===== src/rtl/fetch_sequencer.sv =====
`default_nettype none
// +----------------------------------------------------------------------------+
// | fetch_sequencer: next-PC selection, stall-time redirect buffer, ROM-window |
// | target trap and fetch/stall counters for the instruction fetch unit.      |
// | Revision: 1.0                                                             |
// +----------------------------------------------------------------------------+
module fetch_sequencer #(
    parameter logic [31:0] RESET_PC  = 32'h0000_3000,
    parameter int          ROM_WORDS = 1024
) (
    input  logic        clk,
    input  logic        Reset,
    input  logic [31:0] PC_Now,
    input  logic        stall,
    input  logic        br_taken,
    input  logic [31:0] br_target,
    input  logic        jmp,
    input  logic [31:0] jmp_target,
    input  logic        jr,
    input  logic [31:0] jr_target,
    output logic [31:0] PC_Next,
    output logic        flush_ifid,
    output logic        fetch_valid,
    output logic        redirect_pending,
    output logic        addr_err,
    output logic [31:0] err_pc,
    output logic [31:0] fetch_cnt,
    output logic [31:0] stall_cnt
);

    // Window bounds carried at 33 bits so the upper limit cannot overflow.
    localparam logic [32:0] c_WIN_LO = {1'b0, RESET_PC};
    localparam logic [32:0] c_WIN_HI = {1'b0, RESET_PC} + 33'(4 * ROM_WORDS);

    typedef enum logic [1:0] {
        S_BOOT  = 2'd0,
        S_RUN   = 2'd1,
        S_STALL = 2'd2,
        S_ERR   = 2'd3
    } state_t;

    state_t      r_state;
    logic        r_pending;
    logic [31:0] r_pend_pc;
    logic        r_addr_err;
    logic [31:0] r_err_pc;
    logic [31:0] r_fetch_cnt;
    logic [31:0] r_stall_cnt;

    state_t      w_next;
    logic [31:0] w_pc_next;
    logic        w_flush;
    logic        w_fetch_valid;
    logic        w_trap;
    logic [31:0] w_trap_pc;
    logic        w_fetch_inc;
    logic        w_stall_inc;
    logic        w_pend_wr;
    logic        w_pend_clr;
    logic        w_redir_act;
    logic [31:0] w_redir_tgt;
    logic [31:0] w_seq_pc;

    function automatic logic f_legal(input logic [31:0] addr);
        return (addr[1:0] == 2'b00) && ({1'b0, addr} >= c_WIN_LO) &&
               ({1'b0, addr} < c_WIN_HI);
    endfunction

    assign w_redir_act = jr | jmp | br_taken;
    assign w_redir_tgt = jr ? jr_target : (jmp ? jmp_target : br_target);
    assign w_seq_pc    = PC_Now + 32'd4;

    always_comb begin
        w_next        = r_state;
        w_pc_next     = PC_Now;
        w_flush       = 1'b0;
        w_fetch_valid = 1'b0;
        w_trap        = 1'b0;
        w_trap_pc     = 32'd0;
        w_fetch_inc   = 1'b0;
        w_stall_inc   = 1'b0;
        w_pend_wr     = 1'b0;
        w_pend_clr    = 1'b0;
        case (r_state)
            S_BOOT: begin
                w_pc_next = RESET_PC;
                w_next    = S_RUN;
            end
            S_RUN, S_STALL: begin
                if (stall) begin
                    w_stall_inc = 1'b1;
                    w_next      = S_STALL;
                    w_pend_wr   = w_redir_act;
                end else begin
                    w_next = S_RUN;
                    // A buffered redirect outranks one arriving now: ID is wrong-path.
                    if (r_pending) begin
                        if (f_legal(r_pend_pc)) begin
                            w_pc_next     = r_pend_pc;
                            w_flush       = 1'b1;
                            w_fetch_valid = 1'b1;
                            w_fetch_inc   = 1'b1;
                            w_pend_clr    = 1'b1;
                        end else begin
                            w_trap    = 1'b1;
                            w_trap_pc = r_pend_pc;
                        end
                    end else if (w_redir_act) begin
                        if (f_legal(w_redir_tgt)) begin
                            w_pc_next     = w_redir_tgt;
                            w_flush       = 1'b1;
                            w_fetch_valid = 1'b1;
                            w_fetch_inc   = 1'b1;
                        end else begin
                            w_trap    = 1'b1;
                            w_trap_pc = w_redir_tgt;
                        end
                    end else if (f_legal(w_seq_pc)) begin
                        w_pc_next     = w_seq_pc;
                        w_fetch_valid = 1'b1;
                        w_fetch_inc   = 1'b1;
                    end else begin
                        w_trap    = 1'b1;
                        w_trap_pc = w_seq_pc;
                    end
                    if (w_trap) begin
                        w_next = S_ERR;
                    end
                end
            end
            default: ;
        endcase
    end

    always_ff @(posedge clk or posedge Reset) begin
        if (Reset) begin
            r_state     <= S_BOOT;
            r_pending   <= 1'b0;
            r_pend_pc   <= 32'd0;
            r_addr_err  <= 1'b0;
            r_err_pc    <= 32'd0;
            r_fetch_cnt <= 32'd0;
            r_stall_cnt <= 32'd0;
        end else begin
            r_state <= w_next;
            if (w_pend_wr) begin
                r_pending <= 1'b1;
                r_pend_pc <= w_redir_tgt;
            end else if (w_pend_clr) begin
                r_pending <= 1'b0;
            end
            if (w_trap) begin
                r_addr_err <= 1'b1;
                r_err_pc   <= w_trap_pc;
            end
            if (w_fetch_inc) begin
                r_fetch_cnt <= r_fetch_cnt + 32'd1;
            end
            if (w_stall_inc) begin
                r_stall_cnt <= r_stall_cnt + 32'd1;
            end
        end
    end

    assign PC_Next          = w_pc_next;
    assign flush_ifid       = w_flush;
    assign fetch_valid      = w_fetch_valid;
    assign redirect_pending = r_pending;
    assign addr_err         = r_addr_err;
    assign err_pc           = r_err_pc;
    assign fetch_cnt        = r_fetch_cnt;
    assign stall_cnt        = r_stall_cnt;

endmodule
`default_nettype wire


===== config.mk =====
export PLATFORM = asap7
export DESIGN_NAME = fetch_sequencer
export DESIGN_NICKNAME = d
export VERILOG_FILES = /design/src/rtl/fetch_sequencer.sv
export SDC_FILE = /design/constraint.sdc
export NUM_CORES = 1
export LEC_CHECK = 0
export BUFFER_PORTS_ARGS = -buffer_cell BUFx2_ASAP7_75t_R
export CORE_MARGIN = 0.75
export CORE_UTILIZATION = 45
export CORNER = TC
export DETAILED_ROUTE_END_ITERATION = 8
export PLACE_DENSITY = 0.75
export SLEW_MARGIN = 20
export SYNTH_ARGS = -nofsm -noshare
export SYNTH_HDL_FRONTEND = slang
export SYNTH_SLANG_ARGS = --single-unit

===== constraint.sdc =====
# times in ps, capacitances in fF
create_clock -name clk -period 786 [get_ports clk]
set_clock_uncertainty 10 [all_clocks]
set_input_delay 78.6 -clock clk [delete_from_list [all_inputs] [get_ports clk]]
set_output_delay 78.6 -clock clk [all_outputs]
set_load 0.5 [all_outputs]

==> results of run 1 <==
-- routing by layer --
metal | track usage | vias to the layer above
M5 | 0.0242 | 0
M3 | 0.206 | 780
M4 | 0.0409 | 95
M6 | 0 | 0
M2 | 0.272 | 6103
M1 | - | 4175
M7 | 0 | -
-- area by class of cell --
class,count,share of cell area
multi-input cells,703,0.455
flip-flops and latches,132,0.297
repair buffers,278,0.121
inverters,154,0.0402
tie cells,132,0.0342
clock buffers,19,0.0222
well taps,128,0.0221
clock inverters,13,0.00838
-- power by group through the flow --
stage	combinational, mW	clock (mW)	sequential [mW]
6_report	0.215	0.196	0.254
2_1_floorplan	0.152	0	0.255
3_3_place_gp	0.213	0	0.257
4_1_cts	0.215	0.198	0.254
3_5_place_dp	0.215	0	0.258
5_1_grt	0.226	0.205	0.257
-- worst max-delay path, stage by stage --
cell	delay, ps
BUFx2	28
AND4x1	74
AND4x1	78
AND4x1	42
XOR2x2	30
OR3x1	32
OR5x1	74
AO31x2	30
AO22x1	71
AND2x2	43
BUFx2	19
-- cell usage after synthesis, types with 21 or more instances --
cell         instances
AND2x2             100
INVx1              154
OA21x2              43
DFFASRHQNx1        132
XNOR2x2             72
NOR2x1              22
AO21x1             126
OR2x2               21
OR3x1               31
AOI21x1             30
AND3x1              56
OAI21x1             24
NAND2x1             23
BUFx2               68
-- path summary, 6_finish.rpt --
check                           slack (ps)             to  cells after the start
worst max-delay path                    87    PC_Next[18]                     11
worst max register to register         189  stall_cnt[26]                      9
max in group asynchronous              565     err_pc[14]                      3
worst min register to register          47     err_pc[14]                      1
worst min-delay path                    19  stall_cnt[27]                      2
min in group clk                        27  r_pend_pc[15]                      4
-- placed cells by master (no fill, tap or decap), drive strengths merged, types with 24 or more instances in the layout --
master	n
OAI21	24
AND2	100
AO21	126
BUF	297
TIEHI	132
AOI21	30
XNOR2	74
OA21	43
INV	166
AND3	56
DFFASRHQN	132
OR3	31
-- stage by stage --
stage                     hold slack, ps  cells  area [um2]  setup slack (ps)  utilization
after floorplan                     46.1   1189         144               168            -
after global placement              48.0   1527         164              97.7        0.541
after detailed placement            48.4   1527         164              93.0        0.541
after CTS                           20.7   1559         169              93.0        0.558
after global routing                16.6   1559         169              70.4        0.558
final                               18.9   1559         169              86.6        0.558
-- registers in the layout, summed over array words and instances, names as in the netlist --
register and count:
addr_err 1, err_pc 32, fetch_cnt 32, r_pend_pc 32
r_state 2, redirect_pending 1, stall_cnt 32
-- cell families after synthesis --
family	after synthesis	share of synthesized area
AOI/OAI and AO/OA	288	0.231
xor gates and xnor gates	94	0.109
adders and majority gates	2	0.00189
buffers and inverters	222	0.0844
DFF	132	0.361
other	1	0.000316
and+or+nand+nor	319	0.212
==> flow_metrics.py, run 1 <==
metrics = {
    "status": {
        "status": "completed",
    },
    "detailed_routing": {
        "wl_per_cell_um": 2.12,
        "drt-total-wl_mm": 3.31,
        "postRouteAntennaNets": 0,
        "drtIter0Drc": 267,
        "viasPerCell": 7.15,
        "wl_m4_um": 434,
        "vias": 11200,
        "dr.pass1.iters": 4,
        "highest_layer": "M5",
        "wl_m2_mm": 1.28,
        "wl_m3_mm": 1.51,
        "drc": 0,
    },
    "die": {
        "initial_utilization": 0.458,
        "die_h_um": 19.0,
        "ios": 266,
        "row_count": 64,
        "die_x_um": 19.0,
        "core_um2": 302,
        "fp.dieArea_um2": 363,
    },
    "sta": {
        "hold_violations": 0,
        "timing.setup.tns_ps": 0,
        "period_minus_slack_ps": 699,
        "rsz0062_at_grt": "no",
        "tightest_slew_ps": 225,
        "slew_headroom": 0.297,
        "maxSlewViolCount": 0,
        "setup_viol": 0,
        "period_share": 0.890,
        "max_freq_mhz": 1430,
    },
    "grt": {
        "grt_max_degree": 72,
        "grt_overflow": 0,
        "grt_usage": 0.111,
        "grt_pass1_vias": 10200,
        "grt_first_pass_wirelength_mm": 5.22,
    },
    "pwr": {
        "power_density_nw_per_um2": 3940,
        "switchingPower_mw": 0.215,
        "pwr-share-clk": 0.295,
        "p_total_mw": 0.665,
        "p_leak_nw": 119,
        "comb_power_share": 0.323,
        "seq_power_share": 0.382,
        "peakVddDrop_v": 0.00170,
        "swShare": 0.324,
        "intPower_mw": 0.449,
    },
    "cells_and_area": {
        "area_growth_pct": 21.8,
        "drive_gt1_frac": 0.430,
        "diodes": 0,
        "fill_cells": 1665,
        "multi_input_area_um2": 76.8,
        "final_nets": 1552,
        "register_area_um2": 50.0,
    },
    "hold_path": {
        "hp-class": "input port to async pin",
    },
    "clock_network": {
        "cts_hold_buf": 0,
        "cts.root.buffer_cell": "BUFx4",
        "postCtsSetupBuffers": 0,
        "path_clk_slew_ps": 15,
        "clock_sinks": 132,
        "insertion_delay_ps": 85,
        "cts_tree": "done",
        "cts.path.max_buffers": 2,
        "ctsResizeCount": 0,
        "htree_levels": 4,
        "numCtsBuffers": 17,
    },
    "job": {
        "drv_cap": 0,
    },
    "synthesis": {
        "syn_inst": 1058,
        "synth_seq_cells": 132,
        "syn-mean-instance-area_um2": 0.131,
        "synth_ff_type": "DFFASRHQNx1",
        "ys_types": 30,
        "yosys-top-cells-area": "DFFASRHQNx1 (36%), XNOR2x2 (8.3%), AO21x1 (8.0%)",
        "synth_top_area_cell": "DFFASRHQNx1",
        "synth_warnings": 1,
        "syn_area_um2": 139,
        "synthArstFlopShare": 1.00,
        "synth_top_cell_area_share": 0.361,
        "synth_seq_area_share": 0.361,
    },
    "place": {
        "dp_hpwl_mm": 2.61,
        "port_buffers": 265,
        "place.gp.congestion": 0.593,
    },
    "setup_path": {
        "endpoint_kind": "output port",
        "worstPathArrival_ps": 611,
        "required_ps": 697,
        "crit_type": "input port to output port",
        "critPathMaxFanout": 20,
        "cp-start-kind": "input port",
        "timing.rr.start": "r_state[1]",
        "startpoint": "PC_Now[2]",
    },
}
Power figures use the tool's default switching activity.
==> run 2: changes to the inputs <==
Clock period 786 ps to 680 ps, I/O delays scaled along.
==> flow_metrics.py, run 2 (same netlist as run 1, synthesis figures left out) <==
metrics = {
    "status": {
        "status": "completed",
    },
    "setup_path": {
        "cpMaxStageDelayCell": "AND4x1",
        "worstPathArrival_ps": 580,
        "required_ps": 602,
        "cp-start-kind": "input port",
        "max_stage_delay_ps": 75,
        "path_cells": "BUFx2, AND4x1, AND3x1, XNOR2x2, OR5x1, OR4x1, OR5x1, AO31x2, AO22x1, AND2x2, BUFx2",
        "worst-path-buf-inv": 2,
        "cp_top_family": "simple AND/OR/NAND/NOR gates",
        "endpoint_kind": "output port",
        "critPathMaxFanout": 20,
        "crit_type": "input port to output port",
    },
    "clock_network": {
        "cts.path.max_buffers": 2,
        "insertion_delay_ps": 85,
        "clock_sinks": 132,
        "cts.root.buffer_cell": "BUFx4",
        "cts_tree": "done",
        "path_clk_slew_ps": 15,
        "htree_levels": 4,
        "postCtsSetupBuffers": 0,
        "numCtsBuffers": 17,
    },
    "grt": {
        "grt_usage": 0.109,
        "grt_pass1_vias": 10100,
        "grt_first_pass_wirelength_mm": 5.12,
        "grt_max_degree": 133,
        "grt_overflow": 0,
    },
    "die": {
        "row_count": 64,
        "initial_utilization": 0.458,
        "fp.dieArea_um2": 363,
        "core_um2": 302,
        "die_x_um": 19.0,
        "die_h_um": 19.0,
        "ios": 266,
    },
    "pwr": {
        "power_density_nw_per_um2": 4500,
        "p_leak_nw": 121,
        "peakVddDrop_v": 0.00164,
        "p_total_mw": 0.766,
    },
    "sta": {
        "max_freq_mhz": 1520,
        "timing.setup.tns_ps": 0,
        "rsz0062_at_grt": "no",
        "period_share": 0.967,
        "tightest_slew_ps": 144,
        "hold_violations": 0,
        "setup_viol": 0,
        "slew_headroom": 0.548,
        "period_minus_slack_ps": 658,
        "hold_ws_ps": 14.5,
        "maxSlewViolCount": 0,
    },
    "cells_and_area": {
        "drive_gt1_frac": 0.434,
        "final_nets": 1558,
        "final_util": 0.562,
        "final_cell_mix": "BUFx2 (266), INVx1 (153), DFFASRHQNx1 (132), TIEHIx1 (132), AO21x1 (126)",
        "fill_cells": 1637,
        "area_growth_pct": 22.7,
        "design_area_um2": 170,
        "layout_commonest_cell": "BUFx2",
        "diodes": 0,
    },
    "detailed_routing": {
        "wl_m3_mm": 1.51,
        "wl_m4_um": 475,
        "drt-total-wl_mm": 3.33,
        "postRouteAntennaNets": 0,
        "drtIter0Drc": 363,
        "vias": 11000,
        "drc": 0,
        "wl_m2_mm": 1.27,
        "wl_per_cell_um": 2.13,
        "viasPerCell": 7.04,
        "dr.pass1.iters": 4,
    },
    "place": {
        "place_area_um2": 164,
        "place.gp.congestion": 0.580,
        "port_buffers": 265,
        "dp_hpwl_mm": 2.57,
    },
    "hold_path": {
        "hp-class": "input port to async pin",
    },
    "job": {
        "drv_cap": 0,
    },
}
[run 2: changes by cell type in the layout (fill, tap and decap cells not counted), moves of 2 or more]
cell	previous run	this run
BUFx24	0	2
BUFx6f	0	2
BUFx8	1	3
INVx3	3	8
INVx4	5	3
INVx5	4	2
[run 2: layer usage]
layer	vias up	track usage	part of all wire
M1	4189	-	-
M2	5838	0.264	0.38
M3	886	0.204	0.45
M4	98	0.0436	0.14
M5	0	0.0233	0.023
M6	0	0	0
M7	-	0	0
[run 2: final cells by class]
cell class / count / area [um2] / area share
Inverter: 154 / 6.78 / 0.0399
Sequential cell: 132 / 50.0 / 0.294
Multi-Input combinational cell: 704 / 77.1 / 0.454
Tie cell: 132 / 5.77 / 0.0340
Clock inverter: 12 / 0.962 / 0.00566
Tap cell: 128 / 3.73 / 0.0220
Timing Repair Buffer: 283 / 21.7 / 0.128
Clock buffer: 20 / 3.89 / 0.0229
[run 2: what timing repair did]
action	4_1_cts	5_1_grt
setup endpoints to repair	0	1
hold endpoints to repair	0	17
gates resized for setup	0	2
hold buffers	0	1
[run 2: worst paths after layout]
kind,from,to,slack [ps],depth (start not counted)
max in group asynchronous,Reset,err_pc[30],491,6
worst max-delay path,PC_Now[2],PC_Next[21],22,11
worst max register to register,r_state[1],stall_cnt[26],80,9
worst min-delay path,Reset,stall_cnt[23],15,4
worst min register to register,err_pc[23],err_pc[23],48,1
min in group clk,jr_target[15],r_pend_pc[15],16,4
[run 2: worst register-to-register path, stage delays in order (launching register included)]
cell	delay (ps)
DFFASRHQNx1	67
XNOR2x1	38
OR5x1	67
OR5x1	69
OR5x1	67
OR5x1	68
OR4x1	66
OR4x1	58
OR3x1	39
XNOR2x2	31
[run 2: power breakdown]
group	switching (mW)	internal (mW)
clock	0.0974	0.125
combinational	0.115	0.135
sequential	0.0313	0.262
[run 2: per-stage QoR]
step                      setup slack [ps]  cells
after global placement                26.0   1529
after detailed placement              22.2   1529
after CTS                             18.4   1561
final                                 22.5   1565
after global routing                  10.1   1565
after floorplan                       83.4   1189
